File: config.mk
export PLATFORM = ihp-sg13g2
export DESIGN_NAME = converter_arbiter_flat
export DESIGN_NICKNAME = d
export VERILOG_FILES = /design/src/rtl/converter_arbiter_pkg.sv /design/src/rtl/converter_arbiter_if.sv /design/src/rtl/conv_rsp_fifo.sv /design/src/rtl/converter_arbiter.sv /design/src/flat_wrapper.sv
export SDC_FILE = /design/constraint.sdc
export NUM_CORES = 1
export LEC_CHECK = 0
export ABC_AREA = 1
export BUFFER_PORTS_ARGS = -buffer_cell sg13g2_buf_2
export CAP_MARGIN = 20
export CORE_MARGIN = 20
export CORE_UTILIZATION = 45
export DETAILED_ROUTE_END_ITERATION = 7
export PLACE_DENSITY_LB_ADDON = 0.2
export SETUP_SLACK_MARGIN = 0.15
export SKIP_CTS_REPAIR_TIMING = 1
export SYNTH_ARGS = -nofsm -noshare
export SYNTH_HDL_FRONTEND = slang
export SYNTH_SLANG_ARGS = --single-unit
File: constraint.sdc
create_clock -name clk -period 3.6 [get_ports clk]
set_clock_uncertainty 0.2 [all_clocks]
set_input_delay 0.72 -clock clk [delete_from_list [all_inputs] [get_ports clk]]
set_output_delay 0.72 -clock clk [all_outputs]
set_load 0.01 [all_outputs]
File: src/rtl/converter_arbiter_pkg.sv
// Shared types for the converter arbiter: word width, pipeline tag, requester ids
// and the round-robin priority state.
package converter_arbiter_pkg;

  function automatic int unsigned word_width(input int unsigned montissa_length);
    return montissa_length + 9;
  endfunction

  typedef enum logic {
    REQ0 = 1'b0,
    REQ1 = 1'b1
  } req_id_e;

  typedef enum logic {
    PRIO_REQ0 = 1'b0,
    PRIO_REQ1 = 1'b1
  } rr_state_e;

  typedef struct packed {
    logic    valid;
    req_id_e id;
  } tag_t;

  localparam tag_t TAG_IDLE = '{valid: 1'b0, id: REQ0};

endpackage

File: src/rtl/converter_arbiter_if.sv
// Request, response and converter-pipeline signals of the converter arbiter.
interface converter_arbiter_if
  import converter_arbiter_pkg::*;
#(
  parameter int unsigned montissa_length = 23
);
  localparam int unsigned W = word_width(montissa_length);

  logic         req0_valid;
  logic         req0_ready;
  logic [W-1:0] req0_data;
  logic         req1_valid;
  logic         req1_ready;
  logic [W-1:0] req1_data;
  logic         pipe_in_valid;
  logic [W-1:0] pipe_in_data;
  logic [W-1:0] pipe_out_data;
  logic         rsp0_valid;
  logic         rsp0_ready;
  logic [W-1:0] rsp0_data;
  logic         rsp1_valid;
  logic         rsp1_ready;
  logic [W-1:0] rsp1_data;

  modport slave (
    input  req0_valid, req0_data, req1_valid, req1_data,
    input  rsp0_ready, rsp1_ready, pipe_out_data,
    output req0_ready, req1_ready, pipe_in_valid, pipe_in_data,
    output rsp0_valid, rsp0_data, rsp1_valid, rsp1_data
  );

  modport master (
    output req0_valid, req0_data, req1_valid, req1_data,
    output rsp0_ready, rsp1_ready, pipe_out_data,
    input  req0_ready, req1_ready, pipe_in_valid, pipe_in_data,
    input  rsp0_valid, rsp0_data, rsp1_valid, rsp1_data
  );

endinterface

File: src/rtl/conv_rsp_fifo.sv
// Per-requester response FIFO; push and pop may coincide at any occupancy.
module conv_rsp_fifo #(
  parameter int unsigned W     = 32,
  parameter int unsigned DEPTH = 4
) (
  input  logic                         clk,
  input  logic                         rst_n,
  input  logic                         wr_en,
  input  logic [W-1:0]                 wr_data,
  input  logic                         rd_ready,
  output logic                         rd_valid,
  output logic [W-1:0]                 rd_data,
  output logic [$clog2(DEPTH+1)-1:0]   count
);
  localparam int unsigned AW = $clog2(DEPTH);

  logic [W-1:0]  mem [DEPTH];
  logic [AW-1:0] wr_ptr;
  logic [AW-1:0] rd_ptr;
  logic          pop;

  assign rd_valid = (count != '0);
  assign pop      = rd_valid && rd_ready;
  assign rd_data  = rd_valid ? mem[rd_ptr] : '0;

  always_ff @(posedge clk) begin
    if (wr_en) mem[wr_ptr] <= wr_data;
  end

  // Pointers wrap naturally because DEPTH is a power of two.
  always_ff @(posedge clk or negedge rst_n) begin
    if (!rst_n) begin
      wr_ptr <= '0;
      rd_ptr <= '0;
      count  <= '0;
    end else begin
      if (wr_en) wr_ptr <= wr_ptr + 1'b1;
      if (pop)   rd_ptr <= rd_ptr + 1'b1;
      case ({wr_en, pop})
        2'b10:   count <= count + 1'b1;
        2'b01:   count <= count - 1'b1;
        default: count <= count;
      endcase
    end
  end

endmodule

File: src/rtl/converter_arbiter.sv
// Round-robin arbiter sharing one fixed-latency converter between two requesters,
// with credit-based flow control into per-requester response FIFOs.
module converter_arbiter
  import converter_arbiter_pkg::*;
#(
  parameter int unsigned montissa_length = 23,
  parameter int unsigned PIPE_LATENCY    = 1,
  parameter int unsigned RSP_DEPTH       = 4
) (
  input logic                 clk,
  input logic                 rst_n,
  converter_arbiter_if.slave  bus
);
  localparam int unsigned W         = word_width(montissa_length);
  localparam int unsigned CW        = $clog2(RSP_DEPTH + 1);
  localparam logic [CW:0] DEPTH_LIM = (CW + 1)'(RSP_DEPTH);

  tag_t          tag_sr [PIPE_LATENCY];
  tag_t          tag_in;
  tag_t          tag_out;
  rr_state_e     rr_q;
  rr_state_e     rr_d;
  logic [CW-1:0] inflight [2];
  logic [CW-1:0] count [2];
  logic [1:0]    credit;
  logic [1:0]    elig;
  logic [1:0]    grant;
  logic [1:0]    wr_en;
  logic          launch;

  // A slot is reserved at launch, so FIFO space is guaranteed when the tag exits.
  always_comb begin
    credit = '0;
    for (int unsigned i = 0; i < 2; i++)
      credit[i] = ({1'b0, count[i]} + {1'b0, inflight[i]}) < DEPTH_LIM;
  end

  always_comb begin
    elig  = {bus.req1_valid, bus.req0_valid} & credit & {2{rst_n}};
    grant = '0;
    rr_d  = rr_q;
    if (elig[0] && (!elig[1] || rr_q == PRIO_REQ0)) begin
      grant[0] = 1'b1;
      rr_d     = PRIO_REQ1;
    end else if (elig[1]) begin
      grant[1] = 1'b1;
      rr_d     = PRIO_REQ0;
    end
  end

  assign launch            = |grant;
  assign bus.req0_ready    = grant[0];
  assign bus.req1_ready    = grant[1];
  assign bus.pipe_in_valid = launch;
  assign bus.pipe_in_data  = grant[0] ? bus.req0_data :
                             grant[1] ? bus.req1_data : '0;

  always_comb begin
    tag_in       = TAG_IDLE;
    tag_in.valid = launch;
    tag_in.id    = grant[1] ? REQ1 : REQ0;
  end

  assign tag_out  = tag_sr[PIPE_LATENCY-1];
  assign wr_en[0] = tag_out.valid && (tag_out.id == REQ0);
  assign wr_en[1] = tag_out.valid && (tag_out.id == REQ1);

  always_ff @(posedge clk or negedge rst_n) begin
    if (!rst_n) rr_q <= PRIO_REQ0;
    else        rr_q <= rr_d;
  end

  always_ff @(posedge clk or negedge rst_n) begin
    if (!rst_n) begin
      for (int unsigned k = 0; k < PIPE_LATENCY; k++) tag_sr[k] <= TAG_IDLE;
    end else begin
      tag_sr[0] <= tag_in;
      for (int unsigned k = 1; k < PIPE_LATENCY; k++) tag_sr[k] <= tag_sr[k-1];
    end
  end

  always_ff @(posedge clk or negedge rst_n) begin
    if (!rst_n) begin
      for (int unsigned i = 0; i < 2; i++) inflight[i] <= '0;
    end else begin
      for (int unsigned i = 0; i < 2; i++) begin
        if (grant[i] && !wr_en[i])      inflight[i] <= inflight[i] + 1'b1;
        else if (!grant[i] && wr_en[i]) inflight[i] <= inflight[i] - 1'b1;
      end
    end
  end

  conv_rsp_fifo #(.W(W), .DEPTH(RSP_DEPTH)) u_rsp_fifo0 (
    .clk      (clk),
    .rst_n    (rst_n),
    .wr_en    (wr_en[0]),
    .wr_data  (bus.pipe_out_data),
    .rd_ready (bus.rsp0_ready),
    .rd_valid (bus.rsp0_valid),
    .rd_data  (bus.rsp0_data),
    .count    (count[0])
  );

  conv_rsp_fifo #(.W(W), .DEPTH(RSP_DEPTH)) u_rsp_fifo1 (
    .clk      (clk),
    .rst_n    (rst_n),
    .wr_en    (wr_en[1]),
    .wr_data  (bus.pipe_out_data),
    .rd_ready (bus.rsp1_ready),
    .rd_valid (bus.rsp1_valid),
    .rd_data  (bus.rsp1_data),
    .count    (count[1])
  );

endmodule

File: src/flat_wrapper.sv
// flat-port wrapper written by rule: the top's interface ports become plain ports
module converter_arbiter_flat import converter_arbiter_pkg::*;
#(
  parameter int unsigned montissa_length = 23,
  parameter int unsigned PIPE_LATENCY    = 1,
  parameter int unsigned RSP_DEPTH       = 4
)
  (clk, rst_n, bus_req0_valid, bus_req0_data, bus_req1_valid, bus_req1_data, bus_rsp0_ready, bus_rsp1_ready, bus_pipe_out_data, bus_req0_ready, bus_req1_ready, bus_pipe_in_valid, bus_pipe_in_data, bus_rsp0_valid, bus_rsp0_data, bus_rsp1_valid, bus_rsp1_data);
  converter_arbiter_if #(.montissa_length(montissa_length)) bus_i ();
  input logic clk;
  input logic rst_n;
  input wire logic [$bits(bus_i.req0_valid)-1:0] bus_req0_valid;
  input wire logic [$bits(bus_i.req0_data)-1:0] bus_req0_data;
  input wire logic [$bits(bus_i.req1_valid)-1:0] bus_req1_valid;
  input wire logic [$bits(bus_i.req1_data)-1:0] bus_req1_data;
  input wire logic [$bits(bus_i.rsp0_ready)-1:0] bus_rsp0_ready;
  input wire logic [$bits(bus_i.rsp1_ready)-1:0] bus_rsp1_ready;
  input wire logic [$bits(bus_i.pipe_out_data)-1:0] bus_pipe_out_data;
  output wire logic [$bits(bus_i.req0_ready)-1:0] bus_req0_ready;
  output wire logic [$bits(bus_i.req1_ready)-1:0] bus_req1_ready;
  output wire logic [$bits(bus_i.pipe_in_valid)-1:0] bus_pipe_in_valid;
  output wire logic [$bits(bus_i.pipe_in_data)-1:0] bus_pipe_in_data;
  output wire logic [$bits(bus_i.rsp0_valid)-1:0] bus_rsp0_valid;
  output wire logic [$bits(bus_i.rsp0_data)-1:0] bus_rsp0_data;
  output wire logic [$bits(bus_i.rsp1_valid)-1:0] bus_rsp1_valid;
  output wire logic [$bits(bus_i.rsp1_data)-1:0] bus_rsp1_data;
  assign bus_i.req0_valid = bus_req0_valid;
  assign bus_i.req0_data = bus_req0_data;
  assign bus_i.req1_valid = bus_req1_valid;
  assign bus_i.req1_data = bus_req1_data;
  assign bus_i.rsp0_ready = bus_rsp0_ready;
  assign bus_i.rsp1_ready = bus_rsp1_ready;
  assign bus_i.pipe_out_data = bus_pipe_out_data;
  assign bus_req0_ready = bus_i.req0_ready;
  assign bus_req1_ready = bus_i.req1_ready;
  assign bus_pipe_in_valid = bus_i.pipe_in_valid;
  assign bus_pipe_in_data = bus_i.pipe_in_data;
  assign bus_rsp0_valid = bus_i.rsp0_valid;
  assign bus_rsp0_data = bus_i.rsp0_data;
  assign bus_rsp1_valid = bus_i.rsp1_valid;
  assign bus_rsp1_data = bus_i.rsp1_data;
  converter_arbiter #(.montissa_length(montissa_length), .PIPE_LATENCY(PIPE_LATENCY), .RSP_DEPTH(RSP_DEPTH)) u_core (.clk(clk), .rst_n(rst_n), .bus(bus_i));
endmodule
==> results of run 1 <==
power groups by stage:
stage / sequential [W] / clock, W / combinational [W]
detailed placement: 0.00591 / 0 / 0.00329
global placement: 0.00588 / 0 / 0.00323
CTS: 0.00588 / 0.00275 / 0.00331
global route: 0.00596 / 0.00285 / 0.00369
finish: 0.00587 / 0.00272 / 0.00328
floorplan: 0.00576 / 0 / 0.00209
path summary, 6_finish.rpt:
kind / to / slack (ns) / cells past startpoint
max reg2reg: u_core.u_rsp_fifo0.mem[0][6] / 1.46 / 9
max in group asynchronous: u_core.u_rsp_fifo1.count[0] / 2.19 / 3
max: bus_pipe_in_data[28] / 0.76 / 11
min: u_core.u_rsp_fifo0.mem[1][3] / 0.09 / 2
min in group asynchronous: u_core.inflight[5] / 0.42 / 1
min reg2reg: u_core.u_rsp_fifo0.mem[1][3] / 0.09 / 2
synth_stat cells, drive strengths merged, types with 3 or more instances:
library cell,instances
nor3,5
nand2b,65
xnor2,11
o21ai,360
buf,116
xor2,3
nand3,49
dfrbpq,279
inv,192
a21oi,199
nand2,296
nor2,47
cell type report:
type,instances,area [µm²]
inverters,192,1060
tie cells,256,1860
clock buffers,49,2030
clock inverters,1,5.44
repair buffers,364,3020
multi-input cells,1037,8960
fillers,3036,23300
flip-flops and latches,279,13700
through the flow:
stage / utilization [%] / setup WS, ns / hold WS (ns) / power, W
final: 56.8 / 0.755 / 0.0851 / 0.0119
after global placement: 53.0 / 0.832 / 0.0750 / 0.00911
after global routing: 56.8 / 0.636 / 0.0971 / 0.0125
after CTS: 56.8 / 0.757 / 0.0868 / 0.0119
after detailed placement: 53.0 / 0.756 / 0.0790 / 0.00920
after floorplan: - / 1.25 / 0.0654 / 0.00784
critical path, stage by stage:
cell	delay, ns
buf_2	0.09
nand2_2	0.05
inv_1	0.03
nand3_1	0.13
nor3_2	0.16
nor2_2	0.11
inv_4	0.07
buf_1	0.18
buf_1	0.20
o21ai_1	0.10
buf_2	0.10
sequential cells by signal, indices dropped and copies added (netlist names), 2 cells and up:
signal                     flops
u_core.u_rsp_fifo0.mem       128
u_core.u_rsp_fifo1.mem       128
u_core.inflight                6
u_core.u_rsp_fifo0.count       3
u_core.u_rsp_fifo1.count       3
u_core.tag_out                 2
u_core.u_rsp_fifo0.rd_ptr      2
u_core.u_rsp_fifo0.wr_ptr      2
u_core.u_rsp_fifo1.rd_ptr      2
u_core.u_rsp_fifo1.wr_ptr      2
kinds of logic after synthesis:
group,count (synthesis),share of synthesized area [%]
compound gates,559,20.6
xor+xnor,14,0.822
buf+inv,308,8.43
flops,279,55.3
mux,1,0.0734
other cells,1,0.0294
simple gates,463,14.8
metal layers:
| layer | share of wire (%) | global-route usage (%) | wire (µm) | vias to the layer above |
|---|---|---|---|---|
| Metal3 | 45 | 14.3 | 23100 | 161 |
| Metal5 | 0 | 0 | 0 | - |
| Metal4 | 1.8 | 0 | 940 | 0 |
| Metal1 | - | - | - | 6364 |
| Metal2 | 53 | 21.8 | 27400 | 5350 |
cells in the final DEF (no fill, tap or decap):
master | Yosys | layout
nor2_1 | 40 | 40
buf_8 | 2 | 9
mux2_1 | 1 | 1
inv_4 | 1 | 1
inv_1 | 186 | 187
nand2_2 | 10 | 10
nand2_1 | 286 | 286
nor3_1 | 3 | 3
xnor2_1 | 11 | 11
nand2b_1 | 65 | 65
xor2_1 | 3 | 3
o21ai_1 | 360 | 360
nand3_1 | 49 | 49
a21oi_1 | 197 | 197
buf_2 | 35 | 205
buf_1 | 67 | 158
buf_4 | 12 | 1
dfrbpq_1 | 279 | 279
tiehi | 1 | 256
inv_2 | 5 | 5
nor3_2 | 2 | 2
nor2_2 | 7 | 7
a21oi_2 | 2 | 2
buf_16 | 0 | 40
nor2b_1 | 1 | 1
==> flow_summary.yaml, run 1 <==
sta:
  fmax_mhz: 352
  hold_viol: 0
  fanout_violations: 0
  rsz0062_at_grt: "false"
  slew_headroom_pct: 69.5
  slew_violations: 0
  finalSetupViolations: 0
  worst_pin_slew_ns: 0.766
  final.period_utilization_pct: 79.0
  tns_ns: 0
  timing.final.crit_period_ns: 2.84
grt:
  antenna_found_initial: 0
  grt_use_total_pct: 8.84
  grt_max_degree: 9
  overflow: 0
  grt_pass1_wl_um: 79800
  grt_pass1_vias: 12000
drt:
  drt-total-wl_um: 51400
  drt-initial-drc-count: 461
  route.detailed.drc: 0
  num_vias: 11900
  avgRoutedWirePerCell_um: 23.6
  drt_first_pass_iters: 4
  drtAntennaViolNets: 0
  detail_route.vias_per_cell: 5.45
placement:
  routabilityCongestion: 0.623
  placed_cells: 2128
  port_buffers: 202
  dpl-instance-area_um2: 28600
  dp_hpwl_um: 40800
cts:
  cts_tree: "done"
  h-tree-depth: 3
  clk_pin_slew_worst_paths_ns: 0.03
  cts_root_buf: "buf_8"
  insertion_delay_ns: 0.30
  clock-sinks: 279
  clock_path_buffers: 3
  cts_buffers: 44
power_and_ir_drop:
  p_per_area_nw_per_um2: 388
  peakVddDrop_v: 0.0128
  power.internal_w: 0.00858
  seq_power_share_pct: 49.5
  comb_power_share_pct: 27.6
  swShare_pct: 27.7
  clkPwrFrac_pct: 22.9
  p_switching_w: 0.00328
  p_leak_nw: 1630
outcome:
  status: "finished, final reports clean"
floorplan:
  die-area_um2: 75300
  initial_core_util_pct: 45.9
  pin_count: 203
  rows: 61
  die_h_um: 274
  coreArea_um2: 53900
  dieWidth_um: 274
  nWellTaps: 0
yosys:
  yosys.area.top_type: "dfrbpq_1"
  avgSynthCellArea_um2: 15.2
  yosysWarnings: 1
  syn-cell-area_um2: 24700
  ys_ff_latch: 279
  yosys.cell_types.count: 24
  synth_area_leaders: "dfrbpq_1 55%, o21ai_1 13%, nand2_1 8.4%, a21oi_1 7.2%, inv_1 4.1%"
  synth_ff_type: "dfrbpq_1"
  synthCells: 1625
  synth_top_area_share_pct: 55.3
  yosysSeqAreaShare_pct: 55.3
layout:
  drive_gt1_share_pct: 12.9
  layout.nets: 2276
  design_area_um2: 30600
  instances_no_fill: 2178
  num_antenna_cells: 0
  area_growth_pct: 23.8
worst_setup_path:
  r2r-start: "u_core.tag_out[1]"
  end_kind: "output pin"
  critPathRequiredTime_ns: 2.68
  critPathLaunchType: "primary input"
  arrival_ns: 1.92
  path_class: "primary input to output pin"
  crit_start: "rst_n"
  cp_max_fo: 8
min_path:
  worstHoldStart: "u_core.u_rsp_fifo0.mem[1][3]"
  hold_class: "flip-flop to flip-flop"
run:
  drv_cap: 0
Power figures use the tool's default switching activity.
==> run 2: changes to the inputs <==
- clock period: 3.6 -> 2.9 ns (I/O delays scaled with it)
==> run 2 against run 1 <==
Against the previous run:
- via count hardly changed
- clock-buffer cell count stayed put
- global-route usage hardly changed
- largest power group unchanged
==> flow_summary.yaml, run 2 (synthesis results as in run 1) <==
outcome:
  status: "finished, final reports clean"
floorplan:
  dieWidth_um: 274
  die_h_um: 274
  nWellTaps: 0
  die-area_um2: 75300
  rows: 61
  initial_core_util_pct: 45.9
  coreArea_um2: 53900
  pin_count: 203
drt:
  metal4_wirelength_um: 1050
  detail_route.vias_per_cell: 5.44
  metal3WireLength_um: 23800
  wl_metal2_um: 27100
  drt-initial-drc-count: 613
  drt_first_pass_iters: 4
  avgRoutedWirePerCell_um: 23.8
  num_vias: 11900
  drtAntennaViolNets: 0
  route.detailed.drc: 0
  drt-total-wl_um: 51900
sta:
  final.period_utilization_pct: 87.7
  tns_ns: 0
  worst_pin_slew_ns: 0.810
  fanout_violations: 0
  finalSetupViolations: 0
  setup_ws_ns: 0.357
  slew_violations: 0
  slew_headroom_pct: 67.7
  rsz0062_at_grt: "false"
  fmax_mhz: 393
  hold_ws_ns: 0.0845
  timing.final.crit_period_ns: 2.54
  hold_viol: 0
worst_setup_path:
  ff2ff_setup_slack_ns: 0.89
  r2r-start: "u_core.tag_out[1]"
  path_cells: "buf_2 > nand2_2 > inv_1 > nand3_1 > inv_2 > nand2_2 > a21oi_2 > buf_2 > buf_1 > nand2_1 > o21ai_1 > buf_2"
  path_class: "primary input to output pin"
  critPathSlowestCell: "buf_2"
  end_kind: "output pin"
  critPathLaunchType: "primary input"
  rr_endpoint: "u_core.u_rsp_fifo0.mem[0][21]"
  ff2ff_path_depth: 8
  worstSetupEndpoint: "bus_pipe_in_data[4]"
  crit_start: "rst_n"
  cpMostUsedCell: "buf_2"
  crit_buf_inv: 6
  cp.depth: 12
  arrival_ns: 1.76
  critPathRequiredTime_ns: 2.12
  cp_max_fo: 8
  critPathTopFamily: "buffers and inverters"
  max_stage_delay_ns: 0.18
grt:
  grt_use_total_pct: 8.86
  overflow: 0
  grt_max_degree: 9
  grt_pass1_wl_um: 80000
  antenna_found_initial: 0
  grt_pass1_vias: 12000
min_path:
  hold_class: "flip-flop to flip-flop"
cts:
  cts_buffers: 44
  h-tree-depth: 3
  insertion_delay_ns: 0.30
  clock_path_buffers: 3
  clock-sinks: 279
  cts_root_buf: "buf_8"
  clk_pin_slew_worst_paths_ns: 0.03
  cts_tree: "done"
layout:
  instances_no_fill: 2184
  largestRegisters: "u_core.u_rsp_fifo0.mem: 128 flops, u_core.u_rsp_fifo1.mem: 128 flops, u_core.inflight: 6 flops"
  drive_gt1_share_pct: 13.2
  num_antenna_cells: 0
  final_cell_mix: "360 x o21ai_1, 286 x nand2_1, 279 x dfrbpq_1"
  final_common_cell: "o21ai_1"
  layout.nets: 2282
  area_growth_pct: 24.0
power_and_ir_drop:
  p_leak_nw: 1630
  p_per_area_nw_per_um2: 481
  peakVddDrop_v: 0.00931
  power_w: 0.0147
placement:
  port_buffers: 202
  place_ws_ns: 0.349
  dp_hpwl_um: 40800
  routabilityCongestion: 0.624
  placed_cells: 2134
run:
  drv_cap: 0
run 2: per-stage QoR:
step | util, % | area, µm²
2_1_floorplan | - | 26600
3_3_place_gp | 53.1 | 28600
3_5_place_dp | 53.1 | 28600
4_1_cts | 56.9 | 30600
5_1_grt | 56.9 | 30600
6_report | 56.9 | 30600
run 2: cell type report:
type	instances	area [µm²]
flip-flops and latches	279	13700
tie cells	256	1860
fillers	3004	23300
clock buffers	49	2030
repair buffers	370	3070
inverters	192	1060
clock inverters	1	5.44
multi-input cells	1037	8960
run 2: worst min-delay path by stage:
stage / startpoint / endpoint / slack (ns) / cells after the start
2_1_floorplan: u_core.u_rsp_fifo0.mem[0][14] / u_core.u_rsp_fifo0.mem[0][14] / 0.07 / 2
3_3_place_gp: u_core.u_rsp_fifo0.mem[0][25] / u_core.u_rsp_fifo0.mem[0][25] / 0.07 / 2
3_5_place_dp: u_core.u_rsp_fifo0.mem[0][6] / u_core.u_rsp_fifo0.mem[0][6] / 0.08 / 2
4_1_cts: u_core.u_rsp_fifo0.mem[0][6] / u_core.u_rsp_fifo0.mem[0][6] / 0.09 / 2
5_1_grt: u_core.u_rsp_fifo0.mem[0][4] / u_core.u_rsp_fifo0.mem[0][4] / 0.1 / 2
6_report: u_core.u_rsp_fifo0.mem[0][6] / u_core.u_rsp_fifo0.mem[0][6] / 0.08 / 2
run 2: power breakdown:
part / switching (W) / internal [W]
logic: 0.00248 / 0.00162
registers: 0.000449 / 0.00681
clock network: 0.00115 / 0.00222
total: 0.00408 / 0.0107
run 2: worst reg2reg max path: stages, from the launching register on:
cell	delay, ns
dfrbpq_1	0.18
nor2b_1	0.39
inv_2	0.16
nor2_1	0.10
nand2_1	0.20
buf_1	0.15
buf_1	0.18
buf_1	0.19
o21ai_1	0.11
run 2: metal layers:
layer   vias up  global-route usage, %  part of all wire [%]
Metal5        -                      0                     0
Metal4        0                      0                   2.0
Metal3      184                   14.7                    46
Metal2     5338                   21.4                    52
Metal1     6355                      -                     -
